### src/rtl/sdp_ram_stream_reader.sv
// Stream reader for SDP RAM port B: turns (addr, len) commands into a valid/ready word stream.
// Optional stall counter output enabled by defining SDP_RAM_READER_STALL_CNT_EN.
module sdp_ram_stream_reader #(
    parameter int unsigned MEM_DATAWIDTH = 128,
    parameter int unsigned MEM_ADDRWIDTH = 14,
    parameter int unsigned LEN_WIDTH     = 14
) (
    input  logic                     clk,
    input  logic                     reset,
    input  logic                     cmd_valid,
    output logic                     cmd_ready,
    input  logic [MEM_ADDRWIDTH-1:0] cmd_addr,
    input  logic [LEN_WIDTH-1:0]     cmd_len,
    output logic                     mem_en,
    output logic [MEM_ADDRWIDTH-1:0] mem_addr,
    input  logic [MEM_DATAWIDTH-1:0] mem_rdata,
    output logic                     dout_valid,
    input  logic                     dout_ready,
    output logic [MEM_DATAWIDTH-1:0] dout_data,
    output logic                     dout_last,
`ifdef SDP_RAM_READER_STALL_CNT_EN
    output logic [31:0]              stall_cnt,
`endif
    output logic                     busy
);

    typedef enum logic [1:0] {StIdle, StIssue, StDrain} state_e;

    state_e                   state_q;
    logic [LEN_WIDTH-1:0]     rem_q;
    logic                     mem_last_q;
    logic                     inflight_q;
    logic                     inflight_last_q;

    logic [MEM_DATAWIDTH-1:0] fifo_data_q [3];
    logic                     fifo_last_q [3];
    logic [1:0]               rd_ptr_q;
    logic [1:0]               wr_ptr_q;
    logic [1:0]               count_q;

    logic                     accept;
    logic                     push;
    logic                     pop;
    logic [1:0]               count_d;
    logic                     can_issue;

    always_comb begin
        cmd_ready  = (state_q == StIdle);
        busy       = (state_q != StIdle);
        accept     = cmd_valid && cmd_ready;
        dout_valid = (count_q != 2'd0);
        dout_data  = fifo_data_q[rd_ptr_q];
        dout_last  = fifo_last_q[rd_ptr_q];
        push       = inflight_q;
        pop        = dout_valid && dout_ready;
        count_d    = count_q + 2'(push) - 2'(pop);
        // Next cycle the current read becomes inflight; budget against next-cycle occupancy.
        can_issue  = (3'(count_d) + 3'(mem_en)) < 3'd3;
    end

    always_ff @(posedge clk or posedge reset) begin
        if (reset) begin
            state_q         <= StIdle;
            rem_q           <= '0;
            mem_en          <= 1'b0;
            mem_addr        <= '0;
            mem_last_q      <= 1'b0;
            inflight_q      <= 1'b0;
            inflight_last_q <= 1'b0;
            rd_ptr_q        <= 2'd0;
            wr_ptr_q        <= 2'd0;
            count_q         <= 2'd0;
            for (int i = 0; i < 3; i++) begin
                fifo_data_q[i] <= '0;
                fifo_last_q[i] <= 1'b0;
            end
        end else begin
            inflight_q      <= mem_en;
            inflight_last_q <= mem_last_q;
            count_q         <= count_d;

            if (push) begin
                fifo_data_q[wr_ptr_q] <= mem_rdata;
                fifo_last_q[wr_ptr_q] <= inflight_last_q;
                wr_ptr_q <= (wr_ptr_q == 2'd2) ? 2'd0 : wr_ptr_q + 2'd1;
            end
            if (pop) begin
                rd_ptr_q <= (rd_ptr_q == 2'd2) ? 2'd0 : rd_ptr_q + 2'd1;
            end

            // rem_q counts reads still to issue after the one currently on mem_addr.
            unique case (state_q)
                StIdle: begin
                    mem_en     <= 1'b0;
                    mem_last_q <= 1'b0;
                    if (accept) begin
                        mem_en     <= 1'b1;
                        mem_addr   <= cmd_addr;
                        mem_last_q <= (cmd_len == '0);
                        rem_q      <= cmd_len;
                        state_q    <= (cmd_len == '0) ? StDrain : StIssue;
                    end
                end
                StIssue: begin
                    if (can_issue) begin
                        mem_en     <= 1'b1;
                        mem_addr   <= mem_addr + 1'b1;
                        rem_q      <= rem_q - 1'b1;
                        mem_last_q <= (rem_q == LEN_WIDTH'(1));
                        if (rem_q == LEN_WIDTH'(1)) begin
                            state_q <= StDrain;
                        end
                    end else begin
                        mem_en     <= 1'b0;
                        mem_last_q <= 1'b0;
                    end
                end
                StDrain: begin
                    mem_en     <= 1'b0;
                    mem_last_q <= 1'b0;
                    if (pop && dout_last) begin
                        state_q <= StIdle;
                    end
                end
                default: begin
                    state_q <= StIdle;
                    mem_en  <= 1'b0;
                end
            endcase
        end
    end

`ifdef SDP_RAM_READER_STALL_CNT_EN
    always_ff @(posedge clk or posedge reset) begin
        if (reset) begin
            stall_cnt <= '0;
        end else if (accept) begin
            stall_cnt <= '0;
        end else if (dout_valid && !dout_ready && (stall_cnt != 32'hFFFF_FFFF)) begin
            stall_cnt <= stall_cnt + 32'd1;
        end
    end
`endif

endmodule

### config.mk
export PLATFORM = ihp-sg13g2
export DESIGN_NAME = sdp_ram_stream_reader
export DESIGN_NICKNAME = d
export VERILOG_FILES = /design/src/rtl/sdp_ram_stream_reader.sv
export SDC_FILE = /design/constraint.sdc
export NUM_CORES = 1
export LEC_CHECK = 0
export BUFFER_PORTS_ARGS = -buffer_cell sg13g2_buf_4
export CAP_MARGIN = 10
export CORE_ASPECT_RATIO = 1.75
export CORE_MARGIN = 18
export CORE_UTILIZATION = 45
export DETAILED_ROUTE_END_ITERATION = 8
export GPL_ROUTABILITY_DRIVEN = 0
export PLACE_DENSITY_LB_ADDON = 0.15
export SLEW_MARGIN = 20
export SYNTH_ARGS = -nofsm -noshare
export SYNTH_HDL_FRONTEND = slang
export SYNTH_SLANG_ARGS = --single-unit
### constraint.sdc
create_clock -name clk -period 12.9 [get_ports clk]
set_clock_uncertainty 0.2 [all_clocks]
set_input_delay 2.58 -clock clk [delete_from_list [all_inputs] [get_ports clk]]
set_output_delay 2.58 -clock clk [all_outputs]
set_load 0.05 [all_outputs]
==> impl_metrics.py, run 1 <==
metrics = {
    "placement": {
        "place_inst": 2122,
        "io_buffers": 306,
        "hpwl_mm": 58.3,
        "postPlaceCellArea_um2": 40900,
    },
    "critical_path": {
        "path_max_fanout": 8,
        "r2r_cells": 8,
        "rr_endpoint": "fifo_data_q[45]",
        "arrival_ps": 2050,
        "regToRegSetupSlack_ps": 10550,
        "critPathRequiredTime_ps": 10120,
        "r2r_start": "inflight_q",
        "cp-start-kind": "register",
        "end_kind": "primary output",
        "crit_type": "reg2out",
    },
    "clock_tree": {
        "hold_buffers": 0,
        "cts_tree": "built",
        "cts_resized": 0,
        "cts_setup_buffers": 0,
        "root_buffer": "buf_16",
        "cts_buffer_depth": 3,
        "path_clk_slew_ps": 30,
        "clock-sinks": 427,
        "cts_buffers": 63,
        "clkLatencyLatePin_ps": 280,
        "htree_levels": 3,
    },
    "routing": {
        "vias": 14200,
        "viasPerCell": 6.49,
        "drtPass1Iterations": 5,
        "post_drt_wl_per_cell_um": 34.0,
        "drtAntennaViolNets": 0,
        "drtIter0Drc": 729,
        "drc": 0,
        "wirelength_mm": 74.3,
    },
    "logic_synthesis": {
        "ys.warnings.count": 1,
        "synth_cells": 1731,
        "synth-main-ff-cell": "dfrbpq_1",
        "synth_top_area_share_pct": 57.9,
        "synth.distinct_cells": 34,
        "synth_top_area_cell": "dfrbpq_1",
        "yosysSeqAreaShare_pct": 57.9,
        "avgSynthCellArea_um2": 20.9,
        "syn_area_um2": 36100,
        "synth_fp_nets": 1891,
        "synth_seq_cells": 427,
        "synthTopCellsByArea": "dfrbpq_1, mux2_1, o21ai_1, nor2b_1, a21oi_1",
    },
    "status": {
        "status": "finished, final reports clean",
    },
    "worst_hold_path": {
        "hold_path_depth": 0,
        "min-delay-start": "mem_last_q",
        "hold_class": "reg2reg",
        "holdPathEnd": "inflight_last_q",
    },
    "power_and_ir_drop": {
        "pwr-share-clk_pct": 16.7,
        "ir_drop_uv": 3350,
        "p_sw_mw": 2.12,
        "pwr-share-seq_pct": 43.4,
        "p_int_mw": 4.64,
        "leakagePower_nw": 2560,
        "sw_frac_of_total_pct": 31.4,
        "comb_power_share_pct": 39.9,
        "power_density_nw_per_um2": 154,
    },
    "sta": {
        "slew_violations": 0,
        "setup_viol": 0,
        "fmax_mhz": 207,
        "maxSlewHeadroom_pct": 81.7,
        "period_minus_slack_ps": 4830,
        "drv_fanout": 0,
        "rsz0062_at_grt": "no",
        "period_share_pct": 37.4,
        "tightest_slew_ps": 458,
        "hold_violations": 0,
        "finalSetupTns_ps": 0,
    },
    "floorplan": {
        "die_h_um": 411,
        "die_w_um": 250,
        "num_rows": 98,
        "initial_core_util_pct": 45.6,
        "core_region_area_um2": 79100,
        "io_pins": 307,
        "well_tap_count": 0,
        "die_area_um2": 103000,
    },
    "finish": {
        "num_antenna_cells": 0,
        "area_growth_syn_to_layout_pct": 21.7,
        "drive_above_1_share_pct": 17.2,
        "fin_util_pct": 55.5,
        "final_cells": 2188,
        "final_nets": 2347,
        "fin_area_um2": 43900,
    },
    "global_routing": {
        "antenna_found_initial": 0,
        "grt_pass1_vias": 15500,
        "grt_start_max_net_pins": 9,
        "grt_overflow": 0,
        "grt.total_usage_pct": 9.40,
        "grt_pass1_wl_mm": 114,
    },
    "flow_run": {
        "maxCapViolations": 0,
    },
}
worst max-delay path, cell delays in order, from the launching register on:
cell,delay [ps]
dfrbpq_1,240
nor2b_1,230
buf_1,240
buf_1,210
buf_1,160
buf_1,190
buf_1,190
nand2_1,90
o21ai_1,60
buf_4,160
state kept, by name, indices dropped and copies added (netlist names), 2 cells and up:
name / cells
state_q: 2
wr_ptr_q: 2
rem_q: 14
fifo_data_q: 384
rd_ptr_q: 2
count_q: 2
mem_addr: 14
fifo_last_q: 3
routing by layer:
layer	vias up	routed length (um)	track usage (%)
Metal1	7291	-	-
Metal2	6751	39700	23.0
Metal3	162	33600	15.2
Metal4	6	940	0.0988
Metal5	-	15	0
power groups by stage:
stage | Clock (mW) | Combinational, mW | Sequential (mW)
after global routing | 1.18 | 2.90 | 2.99
after global placement | 0 | 2.71 | 2.94
after floorplan | 0 | 1.88 | 2.94
final | 1.13 | 2.70 | 2.94
after detailed placement | 0 | 2.72 | 2.95
after CTS | 1.14 | 2.73 | 2.94
synth_stat cells, types with 7 or more instances:
master    number
nor3_1        11
nor2b_1      137
mux2_1       390
nor4_1         7
and3_1         8
nand3_1       26
nand4_1       13
a22oi_1       15
buf_1         87
o21ai_1      157
nor2_1        24
a21oi_1      136
buf_2         52
inv_1         18
and2_1        10
nand2b_1      13
dfrbpq_1     427
nand2_1      155
per-stage QoR:
step	setup slack [ps]	hold WS (ps)	power [mW]
6_report	8070	14.4	6.77
5_1_grt	7800	20.4	7.07
4_1_cts	7980	16.5	6.82
3_5_place_dp	8120	5.40	5.67
3_3_place_gp	8200	3.75	5.64
2_1_floorplan	2730	-6.84	4.83
logic make-up after synthesis:
kind of cell / count (synthesis) / share of synthesized area [%]
DFF: 427 / 57.9
buffers and inverters: 165 / 3.87
xor gates and xnor gates: 2 / 0.0804
muxes: 390 / 19.6
AOI/OAI and AO/OA: 321 / 8.30
and+or+nand+nor: 426 / 10.2
worst max-delay path by stage:
stage | start | endpoint | slack, ps | cells after the start
floorplan | reset | count_q[0] | 2730 | 1
global placement | reset | fifo_data_q[114] | 8200 | 9
detailed placement | reset | fifo_data_q[109] | 8120 | 9
CTS | rd_ptr_q[1] | dout_data[30] | 7980 | 9
global route | rd_ptr_q[1] | dout_data[30] | 7800 | 9
finish | rd_ptr_q[1] | dout_data[23] | 8070 | 9
placed cells by master (no fill, tap or decap), drive strengths merged, types with 2 or more instances in the layout:
cell      n
nor2b   137
or2       5
and4      4
nor3     12
and2     10
or3       2
dfrbpq  427
a221oi    6
nor4      9
nand4    13
buf     604
nand3    26
nand2b   13
and3      8
nor2     25
mux2    390
a21o      6
a22oi    15
nand3b    5
a21oi   137
nand2   155
o21ai   157
inv      18
or4       2
area by class of cell:
cell class | instances | area (um^2)
Fill cell | 4065 | 35200
Multi-Input combinational cell | 1139 | 13800
Timing Repair Buffer | 538 | 6130
Inverter | 18 | 98.0
Sequential cell | 427 | 20900
Clock buffer | 66 | 2990
No activity file was read; power rests on OpenSTA's default activity.
==> run 2: changes to the inputs <==
--- a/config.mk
+++ b/config.mk
@@ -5,6 +5,7 @@
 export SDC_FILE = /design/constraint.sdc
 export NUM_CORES = 1
 export LEC_CHECK = 0
+export ABC_AREA = 1
 export BUFFER_PORTS_ARGS = -buffer_cell sg13g2_buf_4
 export CAP_MARGIN = 10
 export CORE_ASPECT_RATIO = 1.75
==> constraint.sdc (replaced) <==
create_clock -name clk -period 4 [get_ports clk]
set_clock_uncertainty 0.2 [all_clocks]
set_input_delay 0.8 -clock clk [delete_from_list [all_inputs] [get_ports clk]]
set_output_delay 0.8 -clock clk [all_outputs]
set_load 0.05 [all_outputs]
==> impl_metrics.py, run 2 <==
metrics = {
    "status": {
        "status": "finished, final reports clean",
    },
    "sta": {
        "period_share_pct": 71.4,
        "period_minus_slack_ps": 2860,
        "tightest_slew_ps": 414,
        "drv_fanout": 0,
        "fin_ws_ps": 1140,
        "hold_violations": 0,
        "setup_viol": 0,
        "maxSlewHeadroom_pct": 83.5,
        "rsz0062_at_grt": "no",
        "finalSetupTns_ps": 0,
        "fmax_mhz": 350,
        "slew_violations": 0,
    },
    "critical_path": {
        "critPathRequiredTime_ps": 3000,
        "cpMaxStageDelayCell": "nor2_1",
        "path_buf_inv": 5,
        "cp-startpoint": "rd_ptr_q[0]",
        "arrival_ps": 1860,
        "path_max_fanout": 8,
        "crit_family": "buffers and inverters",
        "cp-start-kind": "register",
        "max_stage_delay_ps": 330,
        "crit_type": "reg2out",
        "path_common_cell": "buf_1",
        "r2r_start": "count_q[0]",
        "path_cells": "inv_1, nor2_1, buf_1, buf_1, buf_1, nand2_1, nand3_1, buf_4",
        "end_kind": "primary output",
    },
    "routing": {
        "wirelength_mm": 76.2,
        "viasPerCell": 6.03,
        "metal2Wirelength_mm": 40.7,
        "wl_metal4_mm": 1.32,
        "drtPass1Iterations": 4,
        "drtIter0Drc": 856,
        "post_drt_wl_per_cell_um": 27.7,
        "wl_metal3_mm": 34.2,
        "drc": 0,
        "drtAntennaViolNets": 0,
        "vias": 16600,
    },
    "finish": {
        "area_growth_syn_to_layout_pct": 23.0,
        "num_antenna_cells": 0,
        "layout_commonest_cell": "nand2_1",
        "final_nets": 2911,
        "layout_common_cells": "nand2_1, o21ai_1, dfrbpq_1",
        "drive_above_1_share_pct": 14.6,
        "top_register": "fifo_data_q",
        "largest_reg_flops": 384,
        "top_regs": "fifo_data_q x384, mem_addr x14, rem_q x14",
    },
    "global_routing": {
        "antenna_found_initial": 0,
        "grt_pass1_vias": 17000,
        "grt_start_max_net_pins": 9,
        "grt_overflow": 0,
        "grt.total_usage_pct": 9.79,
        "grt_pass1_wl_mm": 118,
    },
    "logic_synthesis": {
        "synth_cells": 2255,
        "synth_fp_nets": 2415,
        "avgSynthCellArea_um2": 15.7,
        "ys_top_cells_by_count": "nand2_1, o21ai_1, dfrbpq_1, inv_1, nand3_1",
        "syn_area_um2": 35500,
        "synth_top_area_cell": "dfrbpq_1",
        "ys.warnings.count": 1,
        "yosysSeqAreaShare_pct": 59.0,
        "synth-main-ff-cell": "dfrbpq_1",
        "synth.distinct_cells": 29,
        "yosysMostFrequentCell": "nand2_1",
        "synth_seq_cells": 427,
        "synth_top_area_share_pct": 59.0,
        "synthTopCellsByArea": "dfrbpq_1, nand2_1, o21ai_1, nand3_1, inv_1",
    },
    "flow_run": {
        "maxCapViolations": 0,
    },
    "clock_tree": {
        "clock-sinks": 427,
        "cts_tree": "built",
        "path_clk_slew_ps": 20,
        "cts_setup_buffers": 0,
        "clkLatencyLatePin_ps": 290,
        "cts_buffer_depth": 3,
        "root_buffer": "buf_16",
        "cts_buffers": 63,
        "cts_resized": 0,
        "hold_buffers": 0,
        "htree_levels": 3,
    },
    "floorplan": {
        "initial_core_util_pct": 45.2,
        "die_w_um": 248,
        "die_h_um": 407,
        "core_region_area_um2": 78400,
        "die_area_um2": 101000,
        "well_tap_count": 0,
        "num_rows": 98,
        "io_pins": 307,
    },
    "worst_hold_path": {
        "min-delay-start": "mem_last_q",
        "hold_class": "reg2reg",
    },
    "power_and_ir_drop": {
        "leakagePower_nw": 2450,
        "ir_drop_uv": 13200,
        "power_density_nw_per_um2": 465,
    },
    "placement": {
        "hpwl_mm": 59.9,
        "io_buffers": 306,
        "place_ws_ps": 1300,
    },
}
[run 2: report_power, final]
group | switching [mW] | internal, mW
Combinational | 4.78 | 2.43
Clock | 1.25 | 2.40
Sequential | 0.709 | 8.70
[run 2: cell type report]
cell class              instances  area [um^2]
clock buffers                  66         2990
fillers                      4411        34800
multi-input cells            1493        12200
flip-flops and latches        427        20900
repair buffers                582         6450
inverters                     184         1020
[run 2: path summary, 6_finish.rpt]
| kind | endpoint | slack, ps | cells after the start |
|---|---|---|---|
| setup / recovery | dout_data[77] | 1140 | 8 |
| hold / removal | inflight_last_q | 10 | 0 |
| setup reg to reg | mem_addr[1] | 1910 | 14 |
| hold reg to reg | inflight_last_q | 10 | 0 |
| max in group asynchronous | fifo_data_q[39] | 2080 | 6 |
| min in group asynchronous | mem_addr[0] | 670 | 3 |
[run 2: worst register-to-register path, stage delays in order (launching register included)]
cell,delay [ps]
dfrbpq_1,200
inv_4,40
a21oi_2,150
nand2_2,110
nand2_2,50
nand2_1,70
xor2_1,130
nand3_1,80
nand2_2,60
nor2_2,150
buf_1,200
buf_1,190
buf_1,190
nor2_1,60
a21oi_1,70
[run 2: cells by family after synthesis]
group           share of synthesized area (%)
compound gates                           12.3
xor+xnor                                0.205
buf+inv                                  6.56
flops                                    59.0
mux                                    0.0512
simple gates                             21.9
[run 2: stage by stage]
step / hold WS (ps) / util, % / area, um^2 / instances / total power, mW
floorplan: -6.84 / - / 35500 / 2255 / 14.0
global placement: -2.40 / 51.8 / 40600 / 2686 / 16.6
detailed placement: 1.03 / 51.8 / 40600 / 2686 / 16.7
CTS: 14.6 / 55.6 / 43600 / 2752 / 20.4
global route: 25.4 / 55.6 / 43600 / 2752 / 21.3
finish: 14.0 / 55.6 / 43600 / 2752 / 20.3
[run 2: layer usage]
layer / share of wire (%) / GRT usage, % / up-vias
Metal5: 0 / 0 / -
Metal4: 1.7 / 0.128 / 0
Metal3: 45 / 15.5 / 193
Metal2: 53 / 24.5 / 7811
Metal1: - / - / 8583
==> run 3: changes to the inputs <==
--- a/config.mk
+++ b/config.mk
@@ -5,7 +5,7 @@
 export SDC_FILE = /design/constraint.sdc
 export NUM_CORES = 1
 export LEC_CHECK = 0
-export ABC_AREA = 1
+export ABC_AREA = 0
 export BUFFER_PORTS_ARGS = -buffer_cell sg13g2_buf_4
 export CAP_MARGIN = 10
 export CORE_ASPECT_RATIO = 1.75
==> constraint.sdc (replaced) <==
create_clock -name clk -period 2.9 [get_ports clk]
set_clock_uncertainty 0.2 [all_clocks]
set_input_delay 0.58 -clock clk [delete_from_list [all_inputs] [get_ports clk]]
set_output_delay 0.58 -clock clk [all_outputs]
set_load 0.05 [all_outputs]
==> impl_metrics.py, run 3 (synthesis results as in run 1) <==
metrics = {
    "floorplan": {
        "io_pins": 307,
        "initial_core_util_pct": 45.6,
        "num_rows": 98,
        "die_w_um": 250,
        "core_region_area_um2": 79100,
        "die_area_um2": 103000,
        "die_h_um": 411,
        "well_tap_count": 0,
    },
    "clock_tree": {
        "root_buffer": "buf_16",
        "cts_buffers": 63,
        "clkLatencyLatePin_ps": 290,
        "htree_levels": 3,
        "cts_buffer_depth": 3,
        "hold_buffers": 0,
        "cts_tree": "built",
        "cts_setup_buffers": 0,
        "clock-sinks": 427,
        "path_clk_slew_ps": 20,
        "cts_resized": 0,
    },
    "sta": {
        "setup_viol": 0,
        "period_share_pct": 88.3,
        "fmax_mhz": 390,
        "finalSetupTns_ps": 0,
        "slew_violations": 0,
        "period_minus_slack_ps": 2560,
        "rsz0062_at_grt": "no",
        "hold_violations": 0,
        "tightest_slew_ps": 546,
        "maxSlewHeadroom_pct": 78.2,
        "drv_fanout": 0,
    },
    "finish": {
        "drive_above_1_share_pct": 17.9,
        "num_antenna_cells": 0,
        "layout_commonest_cell": "dfrbpq_1",
        "layout_common_cells": "dfrbpq_1, mux2_1, buf_4",
        "fin_area_um2": 44100,
        "top_register": "fifo_data_q",
        "top_regs": "fifo_data_q x384, mem_addr x14, rem_q x14",
        "largest_reg_flops": 384,
        "area_growth_syn_to_layout_pct": 22.1,
        "final_nets": 2358,
    },
    "critical_path": {
        "max_stage_delay_ps": 230,
        "path_buf_inv": 6,
        "path_common_cell": "buf_1",
        "path_cells": "buf_1, buf_1, buf_1, buf_1, buf_1, o21ai_1, buf_4",
        "arrival_ps": 1780,
        "critPathRequiredTime_ps": 2120,
        "cpMaxStageDelayCell": "dfrbpq_1",
        "crit_type": "reg2out",
        "cp-start-kind": "register",
        "path_max_fanout": 8,
        "end_kind": "primary output",
        "crit_family": "buffers and inverters",
    },
    "worst_hold_path": {
        "hold_class": "reg2reg",
    },
    "power_and_ir_drop": {
        "ir_drop_uv": 8680,
        "p_total_mw": 30.1,
        "power_density_nw_per_um2": 684,
        "leakagePower_nw": 2550,
    },
    "global_routing": {
        "antenna_found_initial": 0,
        "grt_overflow": 0,
        "grt_start_max_net_pins": 9,
        "grt_pass1_vias": 15400,
        "grt.total_usage_pct": 9.48,
        "grt_pass1_wl_mm": 114,
    },
    "placement": {
        "io_buffers": 306,
        "hpwl_mm": 58.4,
        "postPlaceCellArea_um2": 41100,
    },
    "routing": {
        "viasPerCell": 6.45,
        "post_drt_wl_per_cell_um": 34.2,
        "drtIter0Drc": 607,
        "wirelength_mm": 75.1,
        "drtAntennaViolNets": 0,
        "drtPass1Iterations": 5,
        "vias": 14200,
        "drc": 0,
    },
    "flow_run": {
        "maxCapViolations": 0,
    },
    "status": {
        "status": "finished, final reports clean",
    },
}
==> run 3: cell count changes in the layout (fill, tap and decap cells not counted), sizes merged, moves of 9 or more <==
cell | before | now
nor2 | 34 | 25
o21ai | 436 | 157
a21oi | 19 | 137
and2 | 0 | 10
buf | 648 | 615
nand3 | 135 | 26
nor2b | 1 | 137
mux2 | 1 | 390
nand2 | 815 | 155
inv | 184 | 18
==> run 3: through the flow <==
step	instances	setup WS, ps	hold WS (ps)	util, %
floorplan	1731	71.8	-6.84	-
global placement	2133	647	4.87	51.9
detailed placement	2133	611	7.10	51.9
CTS	2199	260	12.7	55.7
global route	2199	103	23.1	55.7
finish	2199	339	12.5	55.7
==> run 3: layout make-up <==
class	instances	area (um^2)
sequential	427	20900
fill	4072	35000
timing repair buffer	549	6270
clock buffer	66	2990
multi-input combinational	1139	13800
inverter	18	103
==> run 3: final timing paths <==
| path | start | endpoint | slack, ps | depth (start not counted) |
|---|---|---|---|---|
| max | rd_ptr_q[1] | dout_data[34] | 340 | 7 |
| min | mem_last_q | inflight_last_q | 10 | 0 |
| max reg2reg | inflight_q | rem_q[3] | 930 | 8 |
| min reg2reg | mem_last_q | inflight_last_q | 10 | 0 |
| max in group asynchronous | reset | fifo_data_q[192] | 1330 | 6 |
| min in group asynchronous | reset | fifo_data_q[14] | 480 | 3 |
==> run 3: metal layers <==
metal	share of wire (%)	up-vias	track usage, %	wire length [um]
Metal5	0	-	0	0
Metal4	1.5	0	0.144	1120
Metal3	46	185	15.4	34500
Metal2	53	6683	23.0	39500
Metal1	-	7318	-	-
==> run 3: report_power, final <==
| part | internal, mW | switching, mW |
|---|---|---|
| Sequential | 12.0 | 1.04 |
| Clock | 3.30 | 1.73 |
| Combinational | 5.33 | 6.70 |
